**src/rtl/spi_flash_reader.sv**
```systemverilog
// SPI mode-0 initiator: issues READ + 24-bit address, streams len bytes onto a valid/ready port.
// Define SPI_FLASH_READER_FASTREAD_EN for FAST_READ (0x0B) with 8 dummy SCK cycles after the address.
module spi_flash_reader #(
    parameter int unsigned CLK_DIV = 2,
    parameter int unsigned LEN_W   = 16
) (
    input  logic             clock,
    input  logic             resetb,
    input  logic             start,
    input  logic [23:0]      addr,
    input  logic [LEN_W-1:0] len,
    output logic             busy,
    output logic             done,
    output logic [7:0]       rd_data,
    output logic             rd_valid,
    input  logic             rd_ready,
    output logic             flash_csb,
    output logic             flash_clk,
    output logic             flash_io0,
    input  logic             flash_io1
);

`ifdef SPI_FLASH_READER_FASTREAD_EN
    localparam logic [7:0] CMD_BYTE = 8'h0B;
    typedef enum logic [2:0] {IDLE, CS_SETUP, CMD, ADDR, DUMMY, DATA, CS_HOLD} state_t;
`else
    localparam logic [7:0] CMD_BYTE = 8'h03;
    typedef enum logic [2:0] {IDLE, CS_SETUP, CMD, ADDR, DATA, CS_HOLD} state_t;
`endif
    localparam logic [7:0] DIV_LAST = 8'(CLK_DIV - 1);

    state_t           r_state;
    state_t           w_next;
    logic [7:0]       r_div;
    logic             r_sck;
    logic [31:0]      r_tx;
    logic [7:0]       r_rx;
    logic [4:0]       r_cnt;
    logic [LEN_W-1:0] r_remaining;
    logic             r_last;
    logic             r_load;
    logic             r_done;
    logic [7:0]       r_rd_data;
    logic             r_rd_valid;

    logic w_shifting, w_div_end, w_stall, w_tick, w_rise, w_fall;
    logic w_hs, w_accept, w_zero_len, w_hold_end, w_bit_last;

    always_comb begin
        w_shifting = (r_state != IDLE) && (r_state != CS_HOLD);
        w_div_end  = (r_div == DIV_LAST);
        // A pending byte parks SCK low with the divider frozen so nothing is overwritten.
        w_stall    = (r_state == DATA) && r_rd_valid && !rd_ready && !r_sck;
        w_tick     = w_shifting && w_div_end && !w_stall;
        w_rise     = w_tick && !r_sck;
        w_fall     = w_tick && r_sck;
        w_hs       = r_rd_valid && rd_ready;
        w_accept   = (r_state == IDLE) && start && (len != '0);
        w_zero_len = (r_state == IDLE) && start && (len == '0);
        w_hold_end = (r_state == CS_HOLD) && !r_rd_valid && w_div_end;
        w_bit_last = (r_state == ADDR) ? (r_cnt == 5'd23) : (r_cnt == 5'd7);
    end

    always_ff @(posedge clock) begin
        if (!resetb) r_state <= IDLE;
        else         r_state <= w_next;
    end

    // The CS_SETUP divider expiry is itself the first SCK rise, counted as command bit 0.
    always_comb begin
        w_next = r_state;
        case (r_state)
            IDLE:     if (w_accept) w_next = CS_SETUP;
            CS_SETUP: if (w_rise) w_next = CMD;
            CMD:      if (w_rise && w_bit_last) w_next = ADDR;
`ifdef SPI_FLASH_READER_FASTREAD_EN
            ADDR:     if (w_rise && w_bit_last) w_next = DUMMY;
            DUMMY:    if (w_rise && w_bit_last) w_next = DATA;
`else
            ADDR:     if (w_rise && w_bit_last) w_next = DATA;
`endif
            DATA:     if (w_fall && r_last) w_next = CS_HOLD;
            CS_HOLD:  if (w_hold_end) w_next = IDLE;
            default:  w_next = IDLE;
        endcase
    end

    always_comb begin
        busy      = (r_state != IDLE);
        flash_csb = (r_state == IDLE);
    end

    always_ff @(posedge clock) begin
        if (!resetb) begin
            r_div       <= '0;
            r_sck       <= 1'b0;
            r_tx        <= '0;
            r_rx        <= '0;
            r_cnt       <= '0;
            r_remaining <= '0;
            r_last      <= 1'b0;
            r_load      <= 1'b0;
            r_done      <= 1'b0;
            r_rd_data   <= '0;
            r_rd_valid  <= 1'b0;
        end else begin
            r_load <= 1'b0;
            r_done <= w_zero_len || w_hold_end;

            if ((r_state == IDLE) || ((r_state == CS_HOLD) && r_rd_valid) || (w_div_end && !w_stall))
                r_div <= '0;
            else if (!w_stall)
                r_div <= r_div + 8'd1;

            if (w_accept) begin
                r_tx        <= {CMD_BYTE, addr};
                r_remaining <= len;
                r_last      <= 1'b0;
                r_cnt       <= '0;
            end

            if (w_rise) begin
                r_sck <= 1'b1;
                r_cnt <= w_bit_last ? 5'd0 : r_cnt + 5'd1;
                if (r_state == DATA) begin
                    r_rx <= {r_rx[6:0], flash_io1};
                    if (w_bit_last) begin
                        r_load <= 1'b1;
                        r_last <= (r_remaining == LEN_W'(1));
                    end
                end
            end

            if (w_fall) begin
                r_sck <= 1'b0;
                r_tx  <= {r_tx[30:0], 1'b0};
            end

            if (r_load) begin
                r_rd_data   <= r_rx;
                r_rd_valid  <= 1'b1;
                r_remaining <= r_remaining - LEN_W'(1);
            end else if (w_hs) begin
                r_rd_valid <= 1'b0;
            end
        end
    end

    assign done      = r_done;
    assign rd_data   = r_rd_data;
    assign rd_valid  = r_rd_valid;
    assign flash_clk = r_sck;
    assign flash_io0 = r_tx[31];

endmodule

```
**config.mk**
```make
export PLATFORM = asap7
export DESIGN_NAME = spi_flash_reader
export DESIGN_NICKNAME = d
export VERILOG_FILES = /design/src/rtl/spi_flash_reader.sv
export SDC_FILE = /design/constraint.sdc
export NUM_CORES = 1
export LEC_CHECK = 0
export BUFFER_PORTS_ARGS = -buffer_cell BUFx2_ASAP7_75t_R
export CAP_MARGIN = 20
export CORE_UTILIZATION = 55
export CORNER = TC
export CTS_BUF_LIST = BUFx8_ASAP7_75t_R
export CTS_CLUSTER_SIZE = 20
export DETAILED_ROUTE_END_ITERATION = 16
export PLACE_DENSITY = 0.73
export SYNTH_ARGS = -nofsm -noshare
export SYNTH_HDL_FRONTEND = slang
export SYNTH_SLANG_ARGS = --single-unit
```
**constraint.sdc**
```tcl
# times in ps, capacitances in fF
create_clock -name clock -period 413 [get_ports clock]
set_input_delay 82.6 -clock clock [delete_from_list [all_inputs] [get_ports clock]]
set_output_delay 82.6 -clock clock [all_outputs]
set_load 2 [all_outputs]
```
==> flow_summary.json, run 1 <==
{
  "status": "complete, no violations",
  "worstPathArrival_ps": 387,
  "die_h_um": 12.8,
  "dp_hpwl_um": 832,
  "utilization_pct": 63.0,
  "sequentialPowerShare_pct": 41.5,
  "nets": 606,
  "grt_pass1_wl_mm": 1.99,
  "drtIter0Drc": 101,
  "die-area_um2": 164,
  "final-hold-violation-count": 0,
  "power.share.combinational_pct": 37.4,
  "rsz0062_at_grt": "false",
  "drive_above_1_share_pct": 37.0,
  "drc_errors": 0,
  "port_buffers": 58,
  "ys_types": 31,
  "yosysSeqAreaShare_pct": 38.5,
  "power_density_nw_per_um2": 11000,
  "clk_latency_ps": 55,
  "num_rows": 39,
  "wirelength_mm": 1.21,
  "grt_max_degree": 40,
  "setup_tns_ps": 0,
  "ys_seq_elements": 85,
  "chipWidth_um": 12.8,
  "holdCritPathClass": "in2reg",
  "maxSlewViolCount": 0,
  "routed_via_density": 7.45,
  "cts_buffers": 9,
  "dr.pass1.iters": 4,
  "crit_required_ps": 454,
  "root_buffer": "BUFx8",
  "fin_crit_sh_pct": 83.8,
  "core_region_area_um2": 113,
  "htreeDepth": 3,
  "startpoint_type": "flop",
  "antennaDiodeCount": 0,
  "mostFrequentLayoutCell": "DFFHQNx1",
  "syn-cell-area_um2": 64.3,
  "design_power_total_mw": 0.783,
  "cts-resized-gates": 0,
  "yosys_warnings": 1,
  "internal_power_mw": 0.520,
  "final.setup_skew_ps": 3.50,
  "dominantRegCellSynth": "DFFHQNx1",
  "leakagePower_nw": 65.1,
  "cts_tree": "done",
  "ios": 59,
  "dr_total_vias": 4788,
  "async_flop_share_pct": 0,
  "clkTransAtPathRegs_ps": 17,
  "clock-sinks": 85,
  "cts_setup_buffers": 0,
  "hold_buffers": 0,
  "cp-end-kind": "flop",
  "ctsLongestPathBuffers": 2,
  "p_sw_share_pct": 33.6,
  "grt_usage_pct": 9.12,
  "ir_worst_vdd_mv": 5.02,
  "start_util_pct": 56.8,
  "placed_cells": 628,
  "grt-ovfl-total": 0,
  "mostFrequentLayoutCells": "85 x DFFHQNx1, 69 x INVx1, 58 x BUFx2",
  "gp_congestion": 0.536,
  "synth_top_cell_by_area": "DFFHQNx1",
  "min_period_ps": 346,
  "slew_headroom_pct": 65.3,
  "drt-wirelength-per-cell_um": 1.89,
  "clockPowerShare_pct": 21.1,
  "avgSynthCellArea_um2": 0.125,
  "crit_fanout": 11,
  "finalInstanceArea_um2": 71.3,
  "area_growth_pct": 10.9,
  "max_freq_mhz": 2890,
  "final_cells": 643,
  "setup_viol": 0,
  "worst_pin_slew_ps": 111,
  "syn_nets": 561,
  "syn_inst": 516,
  "netlist.area_leader.share_pct": 38.5,
  "ys_top_cells_by_area": "DFFHQNx1 39%, OA21x2 8.6%, AND3x1 6.1%",
  "switchingPower_mw": 0.263,
  "crit_type": "reg2reg",
  "placed_area_um2": 69.3,
  "drtAntennaViolNets": 0,
  "grt_pass1_vias": 4460,
  "max_cap_violations": 0
}
-- through the flow --
stage                     hold slack, ps  setup WS, ps
final                               61.0          67.0
after detailed placement            67.8          43.2
after global placement              68.0          45.7
after floorplan                     66.7          84.6
after CTS                           59.2          71.3
after global routing                57.9          58.0
-- sequential cells by signal, summed over array words and instances, names as in the netlist --
register,cells
done,1
flash_clk,1
r_cnt,5
r_div,8
r_last,1
r_load,1
r_remaining,16
r_rx,8
r_state,3
r_tx,32
rd_data,8
rd_valid,1
-- cell type report --
type                    instances  area, µm²
clock buffers                   9       1.57
clock inverters                 6      0.394
fillers                       629       41.9
inverters                      67       2.93
multi-input cells             326       33.7
flip-flops and latches         85       24.8
well taps                      78       2.27
repair buffers                 72       5.63
-- critical path, stage by stage (launching register included) --
cell,delay (ps)
DFFHQNx1,93
NAND2x1,36
OR5x1,65
AND3x1,47
OR2x2,47
OA21x2,30
NOR2x1,10
-- kinds of logic (layout without fill, tap and decap cells) --
group                  after synthesis  after routing  synth area share [%]
buffers and inverters              105            154                  9.05
XOR/XNOR                            14             14                  3.49
flip-flops                          85             85                  38.5
AO/OA/AOI/OAI                      142            142                  24.5
AND/OR/NAND/NOR                    170            170                  24.4
-- final timing paths --
kind	startpoint	end	slack (ps)	cells after the start
worst max-delay path	r_state[1]	r_cnt[0]	67	6
worst min-delay path	flash_io1	r_rx[0]	61	2
worst max register to register	r_state[1]	r_cnt[0]	67	6
worst min register to register	r_tx[27]	r_tx[28]	68	2
-- layer usage --
layer | wire length, µm | GRT usage (%) | part of all wire (%)
M2 | 500 | 21.7 | 41
M3 | 574 | 17.2 | 47
M4 | 101 | 2.82 | 8.3
M5 | 36 | 2.96 | 3.0
M6 | 0 | 0 | 0
M7 | 0 | 0 | 0
-- synthesized netlist by cell type, types with 3 or more instances --
cell type,instances
AOI21x1,11
AO32x1,25
AND5x1,6
DFFHQNx1,85
XOR2x2,5
OAI21x1,5
AND3x1,45
AO21x1,8
OA211x2,33
OR3x1,20
NAND2x1,38
BUFx3,3
OA21x2,54
BUFx2,34
AND4x1,15
OR4x1,7
INVx1,67
NOR2x1,13
XNOR2x2,9
AND2x2,14
OR2x2,6
-- power by group through the flow --
stage	clock [mW]	sequential (mW)	combinational, mW
2_1_floorplan	0	0.325	0.262
3_3_place_gp	0	0.334	0.288
3_5_place_dp	0	0.334	0.290
4_1_cts	0.167	0.325	0.291
5_1_grt	0.176	0.327	0.305
6_report	0.165	0.325	0.293
No activity file was read; power rests on OpenSTA's default activity.
==> run 2, diff against run 1 <==
Settings changed: CORE_UTILIZATION 55 to 54, PLACE_DENSITY 0.73 to 0.75.
Clock period 413 ps to 280 ps, I/O delays scaled along.
==> run 2 against run 1 <==
  * The flow now finishes with violations (negative setup slack)
  * Worst setup slack got worse by 70 ps
  * Sequential power increased by 42%
  * Sequential share of layout area decreased by 3.3 points
  * Largest cell class unchanged
  * Largest power group is now combinational cells
==> flow_summary.json, run 2 (synthesis results as in run 1) <==
{
  "status": "finished with violations",
  "violations": "negative setup slack",
  "r2r_start": "r_state[0]",
  "grt-ovfl-total": 0,
  "ctsLongestPathBuffers": 2,
  "min_period_ps": 283,
  "dp_hpwl_um": 921,
  "holdCritPathClass": "in2reg",
  "dr_total_vias": 5064,
  "power.share.combinational_pct": 44.1,
  "ios": 59,
  "grt_pass1_vias": 4823,
  "die-area_um2": 167,
  "mostFrequentLayoutCell": "DFFHQNx1",
  "crit_type": "reg2reg",
  "critPathSlowestCell": "DFFHQNx2",
  "finalInstanceArea_um2": 78.9,
  "clockPowerShare_pct": 19.8,
  "switchingPower_mw": 0.414,
  "antennaDiodeCount": 0,
  "hold_buffers": 0,
  "crit_required_ps": 330,
  "clk_latency_ps": 54,
  "regMostFlops": "r_tx",
  "nets": 676,
  "gp_congestion": 0.559,
  "fin_crit_sh_pct": 101,
  "reg2reg_slack_ps": -3,
  "max_freq_mhz": 3530,
  "grt_pass1_wl_mm": 2.11,
  "drc_errors": 0,
  "ir_worst_vdd_mv": 8.48,
  "power_density_nw_per_um2": 16300,
  "utilization_pct": 67.3,
  "wirelength_mm": 1.30,
  "chipWidth_um": 12.9,
  "num_rows": 40,
  "worstPathArrival_ps": 334,
  "sequentialPowerShare_pct": 36.1,
  "multi_input_area_um2": 34.4,
  "crit_fanout": 12,
  "drt-wirelength-per-cell_um": 1.82,
  "largest_reg_flops": 32,
  "p_sw_share_pct": 32.2,
  "crit_path_cell_trace": "NAND2x1 -> OR5x1 -> BUFx3 -> AND3x4 -> BUFx12f -> AO32x1 -> OA21x2",
  "rsz0062_at_grt": "true",
  "area_growth_pct": 22.7,
  "grt_max_degree": 40,
  "final.setup_skew_ps": 3.12,
  "critPathMaxStageDelay_ps": 70,
  "worst_pin_slew_ps": 69.6,
  "slew_headroom_pct": 78.2,
  "design_power_total_mw": 1.28,
  "start_util_pct": 54.9,
  "setup_viol": 17,
  "dr.pass1.iters": 3,
  "drtIter0Drc": 113,
  "r2r_cells": 7,
  "cts_tree": "done",
  "final-hold-violation-count": 0,
  "clock-sinks": 85,
  "mostFrequentLayoutCells": "83 x DFFHQNx1, 74 x BUFx3, 68 x INVx1",
  "clkTransAtPathRegs_ps": 17,
  "setup_ws_ps": -3.23,
  "max_cap_violations": 0,
  "internal_power_mw": 0.869,
  "root_buffer": "BUFx8",
  "placed_area_um2": 75.5,
  "reg2reg_to": "r_tx[13]",
  "route.m3.wl_um": 651,
  "wl_m2_um": 502,
  "drive_above_1_share_pct": 45.9,
  "drtAntennaViolNets": 0,
  "grt_usage_pct": 9.56,
  "routed_via_density": 7.07,
  "hold-path-endpoint": "r_rx[0]",
  "core_region_area_um2": 117,
  "htreeDepth": 3,
  "setup_tns_ps": -21.1,
  "wl_m4_um": 108,
  "worstHoldPathCells": 2,
  "startpoint_type": "flop",
  "min_from": "flash_io1",
  "die_h_um": 12.9,
  "maxSlewViolCount": 0,
  "leakagePower_nw": 79.3,
  "ff_latch_area_um2": 24.8,
  "cp-end-kind": "flop",
  "cts_buffers": 9,
  "n_fill_cell": 673,
  "port_buffers": 58,
  "top_regs": "r_tx x32, r_remaining x16"
}
[run 2: changes by cell type in the layout (fill, tap and decap cells not counted), sizes merged]
cell  previous run  this run
BUF             81       152
[run 2: critical path: cells and delay by family, from the launching register on]
family / cells / cell delay (ps)
simple gates: 3 / 100
compound gates: 2 / 59
flops: 1 / 70
buf+inv: 2 / 47
[run 2: how the worst max path moves through the flow]
stage,from,end,depth (start not counted),slack (ps)
detailed placement,len[14],r_state[0],7,-57
floorplan,len[11],r_state[0],7,-22
CTS,r_state[2],r_last,6,-9
finish,r_state[0],r_tx[13],7,-3
global route,r_state[0],r_tx[13],7,-9
global placement,len[14],r_state[0],7,-53
[run 2: through the flow]
stage	std cells	hold slack, ps	worst slack [ps]
2_1_floorplan	516	66.7	-21.6
3_3_place_gp	691	67.9	-53.2
6_report	716	32.7	-3.23
3_5_place_dp	691	68.3	-56.6
5_1_grt	716	29.8	-8.60
4_1_cts	710	31.4	-9.42
[run 2: timing repair]
item                                    4_1_cts  5_1_grt
cloned                                        1        0
setup buffers                                 2        6
resized for setup                             8        9
endpoints found under the setup margin       41       49
pin swaps                                     2        6
[run 2: layer usage]
metal	GRT usage [%]	up-vias	share of wire (%)
M7	0	-	0
M2	21.5	2710	39
M1	-	2048	-
M5	3.13	0	3.1
M4	2.60	42	8.3
M3	19.4	264	50
M6	0	0	0
[run 2: cell type report]
cell class,instances,share of cell area (%)
multi-input combinational,326,43.5
sequential,85,31.4
timing repair buffer,142,15.6
inverter,67,3.75
tap,80,2.96
clock buffer,10,2.22
clock inverter,6,0.462
[run 2: power groups by stage]
stage	registers, mW	logic (mW)	clock network, mW
after floorplan	0.480	0.403	0
after global placement	0.474	0.530	0
after detailed placement	0.475	0.535	0
after CTS	0.462	0.551	0.257
after global routing	0.465	0.589	0.268
final	0.463	0.566	0.254
==> run 3, diff against run 2 <==
Settings changed: CORE_UTILIZATION 54 to 55, PLACE_DENSITY 0.75 to 0.73.
Clock period 280 ps to 355 ps, I/O delays scaled along.
==> run 3 against run 2 <==
  * The flow now finishes without violations
  * Critical path depth down 1
  * Global-route usage shrank 0.50 points
  * Hold slack improved by 15 ps
  * Flip-flop and latch count stayed put
  * Non-clock buffer count decreased by 62
  * Sequential share of layout area grew 2.7 points
  * Register-to-register slack improved by 27 ps
  * Utilization decreased by 3.2 points
  * First-iteration DRC count up 56%
  * Highest routed layer unchanged
==> flow_summary.json, run 3 (synthesis results as in run 1) <==
{
  "design_power_total_mw": 0.940,
  "dp_worst_setup_slack_ps": 2.80,
  "grt_max_degree": 52,
  "r2r_start": "r_state[2]",
  "status": "complete, no violations",
  "min_period_ps": 331,
  "grt_pass1_vias": 4446,
  "reg2reg_to": "r_div[7]",
  "final-hold-violation-count": 0,
  "worst_pin_slew_ps": 113,
  "worstPathArrival_ps": 374,
  "holdCritPathClass": "in2reg",
  "dp_hpwl_um": 827,
  "chipWidth_um": 12.8,
  "drtAntennaViolNets": 0,
  "rsz0062_at_grt": "false",
  "largest_reg_flops": 32,
  "ir_worst_vdd_mv": 5.47,
  "grt_usage_pct": 9.06,
  "core_region_area_um2": 113,
  "grt_pass1_wl_mm": 1.98,
  "max_freq_mhz": 3020,
  "startpoint": "r_state[2]",
  "r2r_cells": 6,
  "power_density_nw_per_um2": 13000,
  "cts-resized-gates": 0,
  "dr_total_vias": 4821,
  "setup_ws_ps": 24.0,
  "area_growth_pct": 12.9,
  "wl_m4_um": 94,
  "nets": 614,
  "hold_buffers": 0,
  "setup_tns_ps": 0,
  "antennaDiodeCount": 0,
  "max_cap_violations": 0,
  "crit_fanout": 10,
  "cp-endpoint": "r_div[7]",
  "routed_via_density": 7.39,
  "placed_cells": 636,
  "top_regs": "r_tx x32, r_remaining x16",
  "grt-ovfl-total": 0,
  "die_h_um": 12.8,
  "final.setup_skew_ps": 3.54,
  "clock-sinks": 85,
  "ios": 59,
  "drc_errors": 0,
  "ctsLongestPathBuffers": 2,
  "clkTransAtPathRegs_ps": 18,
  "regMostFlops": "r_tx",
  "htreeDepth": 3,
  "cp-end-kind": "flop",
  "final_cells": 652,
  "dr.pass1.iters": 4,
  "cts_setup_buffers": 0,
  "drt-wirelength-per-cell_um": 1.86,
  "port_buffers": 58,
  "mostFrequentLayoutCell": "DFFHQNx1",
  "mostFrequentLayoutCells": "85 x DFFHQNx1, 67 x INVx1, 58 x BUFx2",
  "leakagePower_nw": 67.0,
  "wirelength_mm": 1.21,
  "num_rows": 39,
  "maxSlewViolCount": 0,
  "cts_buffers": 9,
  "die-area_um2": 164,
  "root_buffer": "BUFx8",
  "drtIter0Drc": 176,
  "crit_required_ps": 398,
  "gp_congestion": 0.550,
  "cts_tree": "done",
  "slew_headroom_pct": 64.8,
  "clk_latency_ps": 55,
  "start_util_pct": 56.8,
  "setup_viol": 0,
  "startpoint_type": "flop",
  "wl_m2_um": 487,
  "crit_type": "reg2reg",
  "reg2reg_slack_ps": 24,
  "drive_above_1_share_pct": 38.3,
  "fin_crit_sh_pct": 93.2,
  "route.m3.wl_um": 585
}
==> run 3: changes by cell type in the layout (fill, tap and decap cells not counted), sizes merged <==
cell	before	now
CKINVDC	0	1
INV	73	72
BUF	152	90
==> run 3: layout make-up <==
class | instances | area (µm²)
multi-input cells | 326 | 33.7
clock buffers | 10 | 1.75
clock inverters | 6 | 0.758
fillers | 626 | 40.6
flip-flops and latches | 85 | 24.8
inverters | 67 | 2.93
repair buffers | 80 | 6.39
well taps | 78 | 2.27
==> run 3: how the worst min path moves through the flow <==
stage / start / endpoint / slack [ps] / depth (start not counted)
floorplan: r_tx[26] / r_tx[27] / 67 / 2
global placement: r_tx[29] / r_tx[30] / 68 / 2
detailed placement: r_tx[26] / r_tx[27] / 69 / 2
CTS: flash_io1 / r_rx[0] / 46 / 2
global route: flash_io1 / r_rx[0] / 44 / 2
finish: flash_io1 / r_rx[0] / 47 / 2
==> run 3: where the power goes <==
part	total, mW	internal [mW]	switching (mW)
clock network	0.216	0.105	0.111
registers	0.371	0.344	0.0277
logic	0.353	0.175	0.178
total	0.940	0.624	0.317
==> run 3: metal layers <==
layer,vias up,track usage [%],share of wire [%]
M6,0,0,0
M4,41,2.45,7.7
M1,1924,-,-
M7,-,0,0
M2,2618,20.8,40
M5,0,3.79,3.7
M3,238,17.4,48
==> run 3: metrics by stage <==
step / hold slack, ps / utilization [%] / area, µm²
after CTS: 46.0 / 64.1 / 72.6
after floorplan: 66.7 / - / 64.3
after global placement: 68.4 / 61.9 / 70.1
after global routing: 44.0 / 64.1 / 72.6
after detailed placement: 68.6 / 61.9 / 70.1
final: 47.2 / 64.1 / 72.6
==> run 3: critical path, stage by stage, from the launching register on <==
cell and delay, ps:
DFFHQNx1 84, INVx1 26, AND5x1 39, OR5x1 65, OR4x1 48, XOR2x2 36, AND2x2 19
